$ cat config.mk
export PLATFORM = asap7
export DESIGN_NAME = ifetch_unit
export DESIGN_NICKNAME = d
export VERILOG_FILES = /design/src/rtl/ifetch_unit.sv
export SDC_FILE = /design/constraint.sdc
export NUM_CORES = 1
export LEC_CHECK = 0
export BUFFER_PORTS_ARGS = -buffer_cell BUFx2_ASAP7_75t_R
export CAP_MARGIN = 15
export CORE_MARGIN = 1.2
export CORE_UTILIZATION = 40
export CORNER = TC
export CTS_BUF_LIST = BUFx8_ASAP7_75t_R BUFx16f_ASAP7_75t_R
export DETAILED_ROUTE_END_ITERATION = 12
export GPL_TIMING_DRIVEN = 0
export PLACE_DENSITY = 0.75
export SYNTH_ARGS = -nofsm -noshare
export SYNTH_HDL_FRONTEND = slang
export SYNTH_SLANG_ARGS = --single-unit
$ cat constraint.sdc
# times in ps, capacitances in fF
create_clock -name clk -period 268 [get_ports clk]
set_input_delay 67 -clock clk [delete_from_list [all_inputs] [get_ports clk]]
set_output_delay 67 -clock clk [all_outputs]
set_load 0.5 [all_outputs]
$ cat src/rtl/ifetch_unit.sv
// -----------------------------------------------------------------------------
// ifetch_unit
//   Instruction fetch responder. It takes the control unit's fetch strobes,
//   owns the program counter, and drives a synchronous instruction memory.
//   It returns the instruction register (ir) and an operand register (dr).
//   dr holds the immediate for LOADIM or the target for JUMPNZ.
//   Every strobe is rising-edge qualified, so a level held high for several
//   cycles causes only one action.
//
//   Ports
//     clk          rising-edge clock
//     reset_n      asynchronous active-low reset
//     imem_read    read strobe (level, edge-detected)
//     pc_inc       PC increment strobe (level, edge-detected)
//     jump         jump strobe (level, edge-detected)
//     z_flag       ALU zero flag, sampled on the jump edge
//     imem_en      memory read enable, one-cycle pulse
//     imem_addr    memory address, latched from pc on the read edge
//     imem_rdata   memory data, valid the cycle after imem_en
//     ir / dr      instruction / operand registers
//     pc           current program counter
//     busy         read outstanding
//     halt         END fetched (or PC overflow when bounds checking is on)
//
//   Configuration
//     IFETCH_BOUNDS_EN  When defined, a pc_inc or a not-taken jump at the
//                       last address holds pc and halts instead of wrapping.
// -----------------------------------------------------------------------------
module ifetch_unit #(
  parameter int BUS_WIDTH  = 16,
  parameter int PC_WIDTH   = 8,
  parameter int OPCODE_LEN = 4
) (
  input  logic                 clk,
  input  logic                 reset_n,
  input  logic                 imem_read,
  input  logic                 pc_inc,
  input  logic                 jump,
  input  logic                 z_flag,
  output logic                 imem_en,
  output logic [PC_WIDTH-1:0]  imem_addr,
  input  logic [BUS_WIDTH-1:0] imem_rdata,
  output logic [BUS_WIDTH-1:0] ir,
  output logic [BUS_WIDTH-1:0] dr,
  output logic [PC_WIDTH-1:0]  pc,
  output logic                 busy,
  output logic                 halt
);

  typedef enum logic [1:0] {S_IDLE, S_RD, S_CAP, S_HALT} state_t;
  typedef enum logic       {SLOT_INSTR, SLOT_OPERAND}    slot_t;

  localparam logic [OPCODE_LEN-1:0] OP_LOADIM = OPCODE_LEN'(4'h2);
  localparam logic [OPCODE_LEN-1:0] OP_JUMPNZ = OPCODE_LEN'(4'hB);
  localparam logic [OPCODE_LEN-1:0] OP_END    = OPCODE_LEN'(4'hF);

  state_t                r_state;
  state_t                w_state_nxt;
  slot_t                 r_slot;
  logic                  r_read_q, r_inc_q, r_jump_q;
  logic [PC_WIDTH-1:0]   r_pc;
  logic [PC_WIDTH-1:0]   r_addr;
  logic [BUS_WIDTH-1:0]  r_ir, r_dr;

  logic                  w_read_edge, w_inc_edge, w_jump_edge;
  logic                  w_jump_taken, w_pc_adv, w_pc_ovf;
  logic [OPCODE_LEN-1:0] w_opcode;

  assign w_read_edge = imem_read & ~r_read_q;
  assign w_inc_edge  = pc_inc    & ~r_inc_q;
  assign w_jump_edge = jump      & ~r_jump_q;

  // A jump edge overrides a coincident pc_inc edge. A jump with z_flag set
  // skips the operand word, so it advances pc exactly like an increment.
  assign w_jump_taken = w_jump_edge & ~z_flag;
  assign w_pc_adv     = w_jump_edge ? z_flag : w_inc_edge;

`ifdef IFETCH_BOUNDS_EN
  assign w_pc_ovf = w_pc_adv & (r_pc == {PC_WIDTH{1'b1}});
`else
  assign w_pc_ovf = 1'b0;
`endif

  assign w_opcode = imem_rdata[BUS_WIDTH-1 -: OPCODE_LEN];

  // State register
  always_ff @(posedge clk or negedge reset_n) begin
    if (!reset_n) begin
      r_state <= S_IDLE;
    end else begin
      // NOTE: state elements use non-blocking assignments, so every flop in
      // the same edge sees the pre-edge values.
      r_state <= w_state_nxt;
    end
  end

  // Next-state logic
  always_comb begin
    // NOTE: the default assignment ahead of the case keeps every path
    // assigned, so no latch is inferred.
    w_state_nxt = r_state;
    case (r_state)
      S_IDLE:  if (w_read_edge) w_state_nxt = S_RD;
      S_RD:    w_state_nxt = S_CAP;
      S_CAP:   w_state_nxt = (r_slot == SLOT_INSTR && w_opcode == OP_END) ? S_HALT : S_IDLE;
      default: w_state_nxt = S_HALT;
    endcase
    if (w_pc_ovf && r_state != S_HALT) w_state_nxt = S_HALT;
  end

  // Output logic
  always_comb begin
    imem_en = (r_state == S_RD);
    busy    = (r_state == S_RD) || (r_state == S_CAP);
    halt    = (r_state == S_HALT);
  end

  // Datapath: edge history, PC, address latch, ir/dr capture
  always_ff @(posedge clk or negedge reset_n) begin
    if (!reset_n) begin
      r_read_q <= 1'b0;
      r_inc_q  <= 1'b0;
      r_jump_q <= 1'b0;
      r_pc     <= '0;
      r_addr   <= '0;
      r_ir     <= '0;
      r_dr     <= '0;
      r_slot   <= SLOT_INSTR;
    end else begin
      r_read_q <= imem_read;
      r_inc_q  <= pc_inc;
      r_jump_q <= jump;

      // The address is frozen at the read edge. A pc update in the same
      // cycle or a later one does not move an in-flight read.
      if (r_state == S_IDLE && w_read_edge) r_addr <= r_pc;

      if (r_state == S_CAP) begin
        if (r_slot == SLOT_INSTR) begin
          r_ir   <= imem_rdata;
          r_slot <= (w_opcode == OP_LOADIM || w_opcode == OP_JUMPNZ) ? SLOT_OPERAND : SLOT_INSTR;
        end else begin
          r_dr   <= imem_rdata;
          r_slot <= SLOT_INSTR;
        end
      end

      if (r_state != S_HALT) begin
        if (w_jump_taken)              r_pc <= r_dr[PC_WIDTH-1:0];
        else if (w_pc_adv && !w_pc_ovf) r_pc <= r_pc + PC_WIDTH'(1);
      end
    end
  end

  assign imem_addr = r_addr;
  assign ir        = r_ir;
  assign dr        = r_dr;
  assign pc        = r_pc;

endmodule
== Word level (Yosys, flattened, before mapping) ==
Index checks and enable logic that the tools add are counted.

* Add/subtract/negate cells: 1
* Bitwise gates (word level): 9
* Eq/ne operators: 8
* Mux-type cells: 8
* Reductions and logical operators: 9

{| class="wikitable"
|+ Operators with widths
! operator !! count
|-
| two-way mux 8 bit || 2
|-
| adder 8 x 1 -> 8 bit, second input constant || 1
|-
| == test 4 bit, second input constant || 2
|-
| one-hot mux 2 bit (3 select lines) || 1
|-
| AND reduction 2 bit || 3
|-
| inverter 1 bit || 5
|-
| AND 1 bit || 4
|-
| == test 2 bit, second input constant || 2
|-
| == test 4 x 2 -> 1 bit, second input constant || 1
|-
| two-way mux 2 bit || 2
|-
| != test 2 bit, second input constant || 2
|-
| two-way mux 1 bit || 3
|-
| == test 2 x 1 -> 1 bit, second input constant || 1
|-
| logical AND 1 bit || 2
|-
| logical NOT 2 bit || 1
|-
| logical OR 1 bit || 2
|-
| nonzero test 2 bit || 1
|}

* Output and inout bits: 51
* Input bits: 22
* Bits in registers: 54
* Word-level logic and storage cells: 44

== Logic depth before layout (Yosys ltp) ==
Gate-level depths: netlist (run 1).

* Depth after elaboration: 5
* Mapped depth: 6

== Worst setup path after synthesis (run 1) ==
OpenSTA, ideal clock, no wires.

* Path type: register to register
* From: register r_pc[2], in the netlist pc[2]
* To: register r_pc[7], in the netlist pc[7]
* Path buffers: 0
* Path slack: 27.9 ps
* Cell stages (with the launch flop): 5
* Period minus slack after synthesis: 240.1 ps
* Arrival: 214.3 ps
* Cells stage by stage: DFFASRHQNx1 OR5x1 OR3x1 OA22x2 OAI22x1

* Cells in the longest elaborated chain, start to end: 3

{| class="wikitable"
|+ Ends and longest elaborated chain
! what !! line !! RTL
|-
| start, declared || 61 || <nowiki>logic [PC_WIDTH-1:0] r_pc;</nowiki>
|-
| start signal, assigned || 149 || <nowiki>if (w_jump_taken) r_pc <= r_dr[PC_WIDTH-1:0];</nowiki>
|-
| start signal, assigned || 150 || <nowiki>else if (w_pc_adv && !w_pc_ovf) r_pc <= r_pc + PC_WIDTH'(1);</nowiki>
|-
| adder 8 x 1 -> 8 bit || 150 ||
|-
| two-way mux 8 bit || 150 ||
|-
| two-way mux 8 bit || 149 ||
|}

No other way between the ends. The select of a mux whose other input is x is not followed.
A chain may end at the register's enable or synchronous reset.

== Final worst setup path (run 1) ==
* From: register r_state[0]
* To: output busy

* Cells in the longest elaborated chain, start to end: 2
* Elaborated cells on any way between the ends: 3
* Classes of those cells: 2 x eq/ne; 1 x reduce/logical

{| class="wikitable"
|+ Ends and longest elaborated chain
! what !! line !! RTL
|-
| start, declared || 57 || <nowiki>state_t r_state;</nowiki>
|-
| start signal, assigned || 93 || <nowiki>r_state <= w_state_nxt;</nowiki>
|-
| == test 2 x 1 -> 1 bit / == test 2 bit (equally long branches) || 114 || <nowiki>busy = (r_state == S_RD) || (r_state == S_CAP);</nowiki>
|-
| logical OR 1 bit * || 114 ||
|-
| end, declared || 46 || <nowiki>output logic busy,</nowiki>
|}

Every way passes the cells marked *; elsewhere a longest branch is shown, timed or not.

==> results of run 1 <==
-- critical path, stage by stage (launching register included) --
cell and delay, ps:
DFFASRHQNx1 67, BUFx6f 29, XOR2x2 34, BUFx2 17
-- cells in the mapped netlist, drive strengths merged --
cell / n / area (um2)
TIEHI: 1 / 0.0437
AND2: 17 / 1.49
AO22: 4 / 0.525
DFFASRHQN: 54 / 20.5
OR2: 1 / 0.0875
OA33: 1 / 0.146
OAI22: 3 / 0.437
AOI21: 3 / 0.350
AOI22: 1 / 0.146
OA21: 14 / 1.43
BUF: 12 / 1.06
OR3: 6 / 0.525
AND4: 18 / 1.84
AO32: 3 / 0.350
XNOR2: 1 / 0.160
OAI21: 1 / 0.117
OR4: 1 / 0.102
INV: 53 / 2.36
NAND2: 11 / 0.962
AND3: 2 / 0.175
OA211: 3 / 0.350
NOR2: 4 / 0.350
XOR2: 1 / 0.160
OA22: 1 / 0.146
OR5: 1 / 0.117
AO21: 40 / 3.50
-- repair_timing --
item | CTS | global route
setup endpoints to repair | 3 | 2
hold endpoints to repair | 0 | 0
hold buffers | 0 | 0
setup buffers | 1 | 0
resized for setup | 1 | 4
gates cloned | 0 | 0
-- per-layer routing --
metal / routed length, um / share of wire / vias up
M3: 355 / 0.46 / 172
M2: 285 / 0.37 / 1509
M1: - / - / 1060
M7: 0 / 0 / -
M5: 49 / 0.063 / 0
M6: 0 / 0 / 0
M4: 83 / 0.11 / 43
-- state kept, by name, indices dropped and copies added (netlist names) --
| signal | flops |
|---|---|
| r_inc_q | 1 |
| ir | 16 |
| imem_addr | 8 |
| r_state | 2 |
| r_read_q | 1 |
| r_slot | 1 |
| r_jump_q | 1 |
| dr | 16 |
| pc | 8 |
-- logic make-up (layout without fill, tap and decap cells) --
kind of cell              count (synthesis)  count (layout)  synth area share
DFF                                      54              54             0.547
AOI/OAI and AO/OA                        74              74             0.200
other                                     1              54           0.00117
xor gates and xnor gates                  2               2           0.00858
buffers and inverters                    65             146            0.0916
and+or+nand+nor                          61              61             0.151
-- per-stage QoR --
step | utilization | cell area [um2]
6_report | 0.532 | 48.3
5_1_grt | 0.532 | 48.3
4_1_cts | 0.530 | 48.2
3_5_place_dp | 0.517 | 47.0
3_3_place_gp | 0.517 | 47.0
2_1_floorplan | - | 39.7
-- layout make-up --
class                      count  area, um2  area share
sequential                    54       20.5       0.424
multi-input combinational    137       13.5       0.280
timing repair buffer          73       5.34       0.110
inverter                      53       2.39      0.0495
tie                           54       2.36      0.0489
tap                           70       2.04      0.0422
buffer                        12       1.14      0.0235
clock buffer                   5      0.875      0.0181
clock inverter                 3      0.204     0.00422
-- power by group --
| part | total (mW) | switching [mW] | internal, mW | leakage [nW] |
|---|---|---|---|---|
| Clock | 0.147 | 0.0786 | 0.0680 | 1.40 |
| Combinational | 0.371 | 0.170 | 0.201 | 21.8 |
| Sequential | 0.412 | 0.0515 | 0.361 | 9.17 |
-- worst paths after layout --
check	start	endpoint	cells after the start
min reg2reg	ir[14]	ir[14]	1
max reg2reg	pc[2]	pc[7]	4
min in group asynchronous	reset_n	ir[11]	1
max in group asynchronous	reset_n	r_inc_q	1
max	r_state[0]	busy	3
min	imem_read	r_read_q	1
==> summary.md, run 1 <==
| Metric | Value |
|---|---|
| Status | completed |
| Root Buffer | BUFx8 |
| Grt ovf | 0 |
| Via count | 2784 |
| First-pass detailed-route iteration total | 4 |
| Num rows | 35 |
| Startpoint Class | flip-flop |
| GR Util M3 | 0.117 |
| Initial core utilization | 0.412 |
| Commonest non-fill, non-tap cell in the layout | BUFx2 |
| Relative slew slack | 0.233 |
| Pwr/cell area | 19200 nW/um2 |
| Layout Nets | 412 |
| Fin. Hold Viols | 0 |
| Fill cells | 503 |
| Synthesis-stage register bit count | 54 |
| Initial detailed-routing violation count | 83 |
| Layout cell share with drive strength beyond 1 | 0.340 |
| Yosys Warn Count | 1 |
| Chip Height | 12.1 um |
| Wire per inst | 1.68 um |
| GPL Wtd Cong | between 0.5 and 0.6 |
| CTS buffer count | 5 |
| Total global-route track usage | 0.0648 |
| Worst-Margin Slew | 246 ps |
| Most frequent cells in the layout | BUFx2 (78), DFFASRHQNx1 (54), TIEHIx1 (54), INVx1 (52), AO21x1 (40) |
| IO Count | 73 |
| Synthesized area | 37.4 um2 |
| # DRC | 0 |
| DP Wirelength | around 600 um |
| Slew Limit Fails | 0 |
| Final Critical Period | 264 ps |
| Vias in the first global route | 2524 |
| # setup viols final | 0 |
| Clock slew at reported path FFs | 18 ps |
| Cell Count, Final, Fillers Out | 461 |
| Sequential-to-total area share from yosys stat | 0.547 |
| Worst skew pair latency | 49 ps |
| Placed cells | between 400 and 500 |
| Clock Sinks | 54 |
| Crit path max fanout | 10 |
| Pin count of the biggest net entering global routing | 55 |
| Core area | slightly above 90 um2 |
| DIE AREA | 146 um2 |
| Grt M2 use | 0.147 |
| Worst vdd ir | between 5 and 6 mV |
| Max Buffers Root-to-Sink | 2 |
| CTS tree | done |
| Gate Count Post-Synth | 257 |
| Busiest grt layer | M2 |
| Crit. End Element | output pin |
| Final hold slack | 19.3 ps |
| Pre-CTS setup slack | 17.9 ps |
| RSZ-0062 raised after global routing | no |
| Setup TNS Final | 0 ps |
| Setup WS post-layout | roughly 4.3 ps |
| First-pass GRT wire length | 1240 um |
| Final wirelength | 774 um |
| Syn avg cell area | 0.146 um2 |
| Total power | about 930 uW |
| Netlist cell types | 29 |
| Crit path required time | approximately 200 ps |
| Max-capacitance violation count | 0 |
| PortBufs | 72 |
| Hold WC Path Type | in -> reg |
| Area Overhead vs Synth | 29.2% |
| Final worst path period share | 0.984 |
| Post-DRT Antenna Nets | 0 |
| Crit path kind | reg -> out |
| Worst Skew | about 2.7 ps |
| Diode count | 0 |
| Peak Freq | around 3800 MHz |
| Die width | 12.1 um |
| DR vias/cell | approximately 6.0 |
| H-tree depth | 2 |
| Register-to-register path setup slack | 14 ps |
| CP arrival | 197 ps |
| M4 Use GR | 0.0276 |
| Leakage | 32.4 nW |
No activity file was read; power rests on OpenSTA's default activity.
==> run 2: changes to the inputs <==
--- a/config.mk
+++ b/config.mk
@@ -14,6 +14,7 @@
 export DETAILED_ROUTE_END_ITERATION = 12
 export GPL_TIMING_DRIVEN = 0
 export PLACE_DENSITY = 0.75
+export REMOVE_ABC_BUFFERS = 1
 export SYNTH_ARGS = -nofsm -noshare
 export SYNTH_HDL_FRONTEND = slang
 export SYNTH_SLANG_ARGS = --single-unit
==> run 2 against run 1 <==
Against the previous run: worst hold slack got worse by 0.80 ps; wire length rose by 4.9%; combinational power fell by 2%; the run now ends with negative setup slack unresolved; die area did not move; via count rose by 1.9%; cell area fell by 0.97%; global-route usage rose by 0.34 points; clock power barely moved; count of clock-buffer cells in the layout did not move; critical path type unchanged; register-to-register slack got worse by 9 ps; non-clock buffer count fell by 5; clock skew rose by 0.42 ps.
==> summary.md, run 2 (synthesis results as in run 1) <==
| Metric | Value |
|---|---|
| P_sw | 303 uW (+1.0%) |
| Area Overhead vs Synth | 28.0% |
| Clock Sinks | 54 (unchanged) |
| DIE AREA | 146 um2 (unchanged) |
| Hold WC Path Type | in -> reg |
| CP peak stage delay | 78 ps (+11 ps) |
| Status | complete, but fails checks |
| Startpoint Class | flip-flop |
| WP buf/inv | 2 (unchanged) |
| Layout Nets | 407 (-1.2%) |
| IO Count | 73 (unchanged) |
| Pwr/cell area | 19400 nW/um2 (+0.84%) |
| Slowest CP cell | DFFASRHQNx1 |
| DP Wirelength | 579 um (-3.5%) |
| Pin count of the biggest net entering global routing | 55 (unchanged) |
| Initial core utilization | 0.412 (unchanged) |
| Worst-Margin Slew | 247 ps (+1.53 ps) |
| First-pass GRT wire length | 1300 um (+5.0%) |
| Sw Share | 0.326 (+0.00377) |
| CTS tree | done |
| Worst skew pair latency | 50 ps (about the same) |
| Vias in the first global route | 2674 (+5.9%) |
| Peak Freq | 3640 MHz (-3.9%) |
| Post-DRT Antenna Nets | 0 (unchanged) |
| Setup WS post-layout | -6.53 ps (-10.8 ps) |
| Chip Height | 12.1 um (unchanged) |
| Diode count | 0 (unchanged) |
| Num rows | 35 (unchanged) |
| Crit path kind | reg -> out |
| CTS buffer count | 5 (unchanged) |
| H-tree depth | 2 (unchanged) |
| Crit. End Element | output pin |
| Crit path max fanout | 5 (-5) |
| GPL Wtd Cong | 0.548 (-3.0%) |
| Grt ovf | 0 (unchanged) |
| Combinational share of power | 0.392 (-0.007) |
| Initial detailed-routing violation count | 87 (+4.8%) |
| Final worst path period share | 1.02 (+0.0403) |
| Worst Skew | 3.14 ps (+0.422 ps) |
| Wire per inst | 1.78 um (+6.3%) |
| Clock network fraction of total power | 0.160 (+0.002) |
| DR vias/cell | 6.24 (+3.2%) |
| CP arrival | 208 ps (+11 ps) |
| Final Critical Period | 275 ps (+10.8 ps) |
| Failing checks | negative setup slack |
| Layout cell share with drive strength beyond 1 | 0.338 (-0.00249) |
| Placed cell area | 45.9 um2 (-2.3%) |
| First-pass detailed-route iteration total | 4 (unchanged) |
| Total global-route track usage | 0.0682 (+0.00341) |
| Seq pwr share | 0.448 (+0.005) |
| # setup viols final | 2 (+2) |
| Relative slew slack | 0.228 (-0.00479) |
| Leakage | 31.8 nW (-1.9%) |
| Internal power | 626 uW (-0.69%) |
| Most frequent cells in the layout | BUFx2 (71), DFFASRHQNx1 (54), TIEHIx1 (54), INVx1 (51), AO21x1 (40) |
| # hold bufs at CTS | 0 (unchanged) |
| Max-capacitance violation count | 0 (unchanged) |
| Root Buffer | BUFx8 |
| RSZ-0062 raised after global routing | yes |
| Core area | 90.8 um2 (unchanged) |
| Pre-CTS setup slack | -77.9 ps (-95.8 ps) |
| Critical path's top delay family | flip-flops |
| Via count | 2837 (+1.9%) |
| # DRC | 0 (unchanged) |
| Post-route design area | 47.9 um2 (-0.97%) |
| Final wirelength | 812 um (+4.9%) |
| Worst vdd ir | 6.06 mV (+14%) |
| Max Buffers Root-to-Sink | 2 (unchanged) |
| Cell Count, Final, Fillers Out | 455 (-1.3%) |
| Setup TNS Final | -9.33 ps (-9.33 ps) |
| PortBufs | 72 (unchanged) |
| Placed cells | 440 (-2.7%) |
| Crit-path cells | BUFx6f > XOR2x2 > BUFx3 |
| Die width | 12.1 um (unchanged) |
| Clock slew at reported path FFs | 20 ps (+2 ps) |
| Fin. Hold Viols | 0 (unchanged) |
| Slew Limit Fails | 0 (unchanged) |
| Crit path required time | 201 ps (about the same) |
| Commonest non-fill, non-tap cell in the layout | BUFx2 |
==> run 2: per-stage QoR <==
| step | utilization | power (mW) | hold WS (ps) |
|---|---|---|---|
| floorplan | - | 0.626 | 45.8 |
| global placement | 0.506 | 0.776 | 58.5 |
| detailed placement | 0.506 | 0.781 | 58.1 |
| CTS | 0.527 | 0.935 | 18.2 |
| global route | 0.527 | 0.967 | 16.9 |
| finish | 0.527 | 0.929 | 18.5 |
==> run 2: cell type report <==
type,instances,area (um2)
flip-flops and latches,54,20.5
inverters,53,2.38
tie cells,54,2.36
multi-input cells,137,13.5
well taps,70,2.04
fillers,481,43.0
repair buffers,80,6.08
clock inverters,2,0.175
clock buffers,5,0.875
==> run 2: repair_timing <==
item	4_1_cts	5_1_grt
setup buffers	8	0
setup endpoints to repair	52	3
gates resized for setup	4	0
pin swaps	1	0
==> run 2: worst register-to-register path, stage delays in order (launching register included) <==
cell and delay (ps):
DFFASRHQNx1 76, BUFx6f 28, AND4x1 91, OA21x2 49
==> run 2: power by group through the flow <==
| stage | Combinational (mW) | Clock [mW] | Sequential [mW] |
|---|---|---|---|
| 4_1_cts | 0.370 | 0.148 | 0.417 |
| 6_report | 0.364 | 0.148 | 0.417 |
| 5_1_grt | 0.390 | 0.155 | 0.423 |
| 2_1_floorplan | 0.208 | 0 | 0.419 |
| 3_5_place_dp | 0.353 | 0 | 0.429 |
| 3_3_place_gp | 0.350 | 0 | 0.426 |
==> run 2: worst paths after layout <==
check,start,cells past startpoint,slack [ps],end
max reg2reg,r_state[0],3,5,imem_addr[0]
max,r_state[0],3,-7,busy
max in group asynchronous,reset_n,1,158,ir[13]
min,pc_inc,1,19,r_inc_q
min in group asynchronous,reset_n,1,57,imem_addr[2]
min reg2reg,ir[14],1,60,ir[14]
==> run 2: metal layers <==
layer / vias up / GRT usage / wire [um]
M1: 1049 / - / -
M2: 1549 / 0.153 / 302
M3: 207 / 0.130 / 375
M4: 32 / 0.0349 / 107
M5: 0 / 0.0190 / 26
M6: 0 / 0 / 0
M7: - / 0 / 0
==> run 3: changes to the inputs <==
--- a/config.mk
+++ b/config.mk
@@ -12,9 +12,9 @@
 export CORNER = TC
 export CTS_BUF_LIST = BUFx8_ASAP7_75t_R BUFx16f_ASAP7_75t_R
 export DETAILED_ROUTE_END_ITERATION = 12
-export GPL_TIMING_DRIVEN = 0
 export PLACE_DENSITY = 0.75
 export REMOVE_ABC_BUFFERS = 1
+export SLEW_MARGIN = 10
 export SYNTH_ARGS = -nofsm -noshare
 export SYNTH_HDL_FRONTEND = slang
 export SYNTH_SLANG_ARGS = --single-unit
==> constraint.sdc (replaced) <==
# times in ps, capacitances in fF
create_clock -name clk -period 320 [get_ports clk]
set_input_delay 80 -clock clk [delete_from_list [all_inputs] [get_ports clk]]
set_output_delay 80 -clock clk [all_outputs]
set_load 0.5 [all_outputs]
==> run 3 against run 2 <==
Against the previous run: the run now ends clean; combinational power fell by 16%; final cell count stayed put; count of clock-buffer cells in the layout is the same; cell area is 0.40% lower; critical endpoint is now imem_en; via count decreased by 0.42%; power shrank 17%; highest routed layer unchanged; clock skew up 0.74 ps; non-clock buffer count shrank 1; wire length rose by 0.12%; core utilization shrank 0.21 points; flip-flop and latch count unchanged; critical path depth is the same.
==> summary.md, run 3 (synthesis results as in run 1) <==
| Metric | Value |
|---|---|
| Diode count | 0 (unchanged) |
| P_sw | 253 uW (-17%) |
| Critical Path Sink | imem_en |
| Leakage | 31.2 nW (-1.7%) |
| Relative slew slack | 0.627 (+0.399) |
| Root Buffer | BUFx8 |
| Worst-Margin Slew | 119 ps (-128 ps) |
| Layout cell share with drive strength beyond 1 | 0.330 (-0.00779) |
| DP Wirelength | 615 um (+6.1%) |
| Clock network fraction of total power | 0.158 (-0.002) |
| CP Launch Point | r_state[0] |
| DIE AREA | 146 um2 (unchanged) |
| Post-DRT Antenna Nets | 0 (unchanged) |
| CP arrival | 217 ps (+9 ps) |
| Via count | 2825 (-0.42%) |
| Worst Skew | 3.88 ps (+0.740 ps) |
| FF-to-FF Start | r_state[1] |
| Final wirelength | 813 um (+0.12%) |
| Internal power | 522 uW (-17%) |
| Clock slew at reported path FFs | 18 ps (about the same) |
| H-tree depth | 2 (unchanged) |
| R2R depth | 4 (+1) |
| Most frequent cells in the layout | BUFx2 (72), DFFASRHQNx1 (54), TIEHIx1 (54), INVx1 (52), AO21x1 (40) |
| Max-capacitance violation count | 0 (unchanged) |
| PortBufs | 72 (unchanged) |
| Slew Limit Fails | 0 (unchanged) |
| Hold WC Path Type | in -> reg |
| Layout Nets | 406 (-0.25%) |
| Slowest CP cell | DFFASRHQNx1 |
| Combinational share of power | 0.394 (+0.002) |
| Crit path kind | reg -> out |
| Grt ovf | 0 (unchanged) |
| Resized Gates After CTS | 0 (-4) |
| Reg2reg end | ir[1] |
| Seq pwr share | 0.448 (about the same) |
| Sw Share | 0.326 (about the same) |
| Initial core utilization | 0.412 (unchanged) |
| Fill cells | 485 (+0.83%) |
| Vias in the first global route | 2721 (+1.8%) |
| First-pass GRT wire length | 1320 um (+1.4%) |
| Total global-route track usage | 0.0693 (+0.00115) |
| Core area | 90.8 um2 (unchanged) |
| RSZ-0062 raised after global routing | no |
| Setup TNS Final | 0 ps (+9.33 ps) |
| Worst skew pair latency | 51 ps (about the same) |
| DR vias/cell | 6.21 (-0.42%) |
| Crit path max fanout | 8 (+3) |
| Final Critical Period | 297 ps |
| Num rows | 35 (unchanged) |
| First-pass detailed-route iteration total | 4 (unchanged) |
| Final worst path period share | 0.927 |
| Register-to-register path setup slack | 60 ps (+54 ps) |
| Crit. End Element | output pin |
| Total power | 776 uW (-17%) |
| # hold bufs at CTS | 0 (unchanged) |
| GPL Wtd Cong | 0.579 (+5.7%) |
| Startpoint Class | flip-flop |
| Pwr/cell area | 16300 nW/um2 (-16%) |
| # DRC | 0 (unchanged) |
| CTS tree | done |
| Crit path required time | 240 ps (+39 ps) |
| CP peak stage delay | 88 ps (+10 ps) |
| Chip Height | 12.1 um (unchanged) |
| Initial detailed-routing violation count | 107 (+23%) |
| Max Buffers Root-to-Sink | 2 (unchanged) |
| Pin count of the biggest net entering global routing | 36 (-35%) |
| Clock Sinks | 54 (unchanged) |
| Peak Freq | between 3000 and 4000 MHz |
| Crit-path cells | INVx1 > AND2x2 > BUFx2 |
| Commonest non-fill, non-tap cell in the layout | BUFx2 |
| Wire per inst | 1.79 um (+0.12%) |
| Die width | 12.1 um (unchanged) |
| Worst vdd ir | 4.77 mV (-21%) |
| Status | completed |
| Postcts setup bufs | 0 (-8) |
| Area Overhead vs Synth | 27.5% |
| CTS buffer count | 5 (unchanged) |
| Fin. Hold Viols | 0 (unchanged) |
| # setup viols final | 0 (-2) |
| IO Count | 73 (unchanged) |
run 3: worst max-delay path, delay by kind of cell (launching register included):
family	cells	cell delay [ps]
buffers and inverters	2	50
DFF	1	88
and+or+nand+nor	1	27
run 3: layout make-up:
type | count | area [um2] | area share
sequential | 54 | 20.5 | 0.429
tie | 54 | 2.36 | 0.0495
inverter | 53 | 2.36 | 0.0495
clock inverter | 3 | 0.190 | 0.00398
timing repair buffer | 79 | 5.92 | 0.124
tap | 70 | 2.04 | 0.0428
multi-input combinational | 137 | 13.5 | 0.282
clock buffer | 5 | 0.875 | 0.0183
run 3: metrics by stage:
| stage | worst slack (ps) | util | instance area [um2] | hold WS, ps | cells |
|---|---|---|---|---|---|
| floorplan | 20.6 | - | 38.7 | 56.1 | 298 |
| global placement | 66.6 | 0.513 | 46.6 | 58.2 | 447 |
| detailed placement | 64.3 | 0.513 | 46.6 | 58.9 | 447 |
| CTS | 23.0 | 0.525 | 47.7 | 31.3 | 455 |
| global route | 13.9 | 0.525 | 47.7 | 29.5 | 455 |
| finish | 23.4 | 0.525 | 47.7 | 32.0 | 455 |
run 3: worst min path at each step:
stage / from / end / slack, ps / cells after the start
floorplan: ir[14] / ir[14] / 56 / 1
global placement: ir[14] / ir[14] / 58 / 1
detailed placement: ir[14] / ir[14] / 59 / 1
CTS: pc_inc / r_inc_q / 31 / 1
global route: pc_inc / r_inc_q / 30 / 1
finish: pc_inc / r_inc_q / 32 / 1
run 3: power groups by stage:
stage | Sequential (mW) | Clock [mW] | Combinational [mW]
after floorplan | 0.351 | 0 | 0.174
after global placement | 0.352 | 0 | 0.304
after detailed placement | 0.353 | 0 | 0.308
after CTS | 0.348 | 0.124 | 0.310
after global routing | 0.352 | 0.130 | 0.326
final | 0.348 | 0.123 | 0.305
run 3: routing by layer:
layer | routed length (um) | part of all wire | up-vias | track usage
M7 | 0 | 0 | - | 0
M6 | 0 | 0 | 0 | 0
M5 | 31 | 0.038 | 0 | 0.0212
M4 | 102 | 0.13 | 35 | 0.0398
M3 | 383 | 0.47 | 181 | 0.135
M2 | 296 | 0.36 | 1561 | 0.145
M1 | - | - | 1048 | -
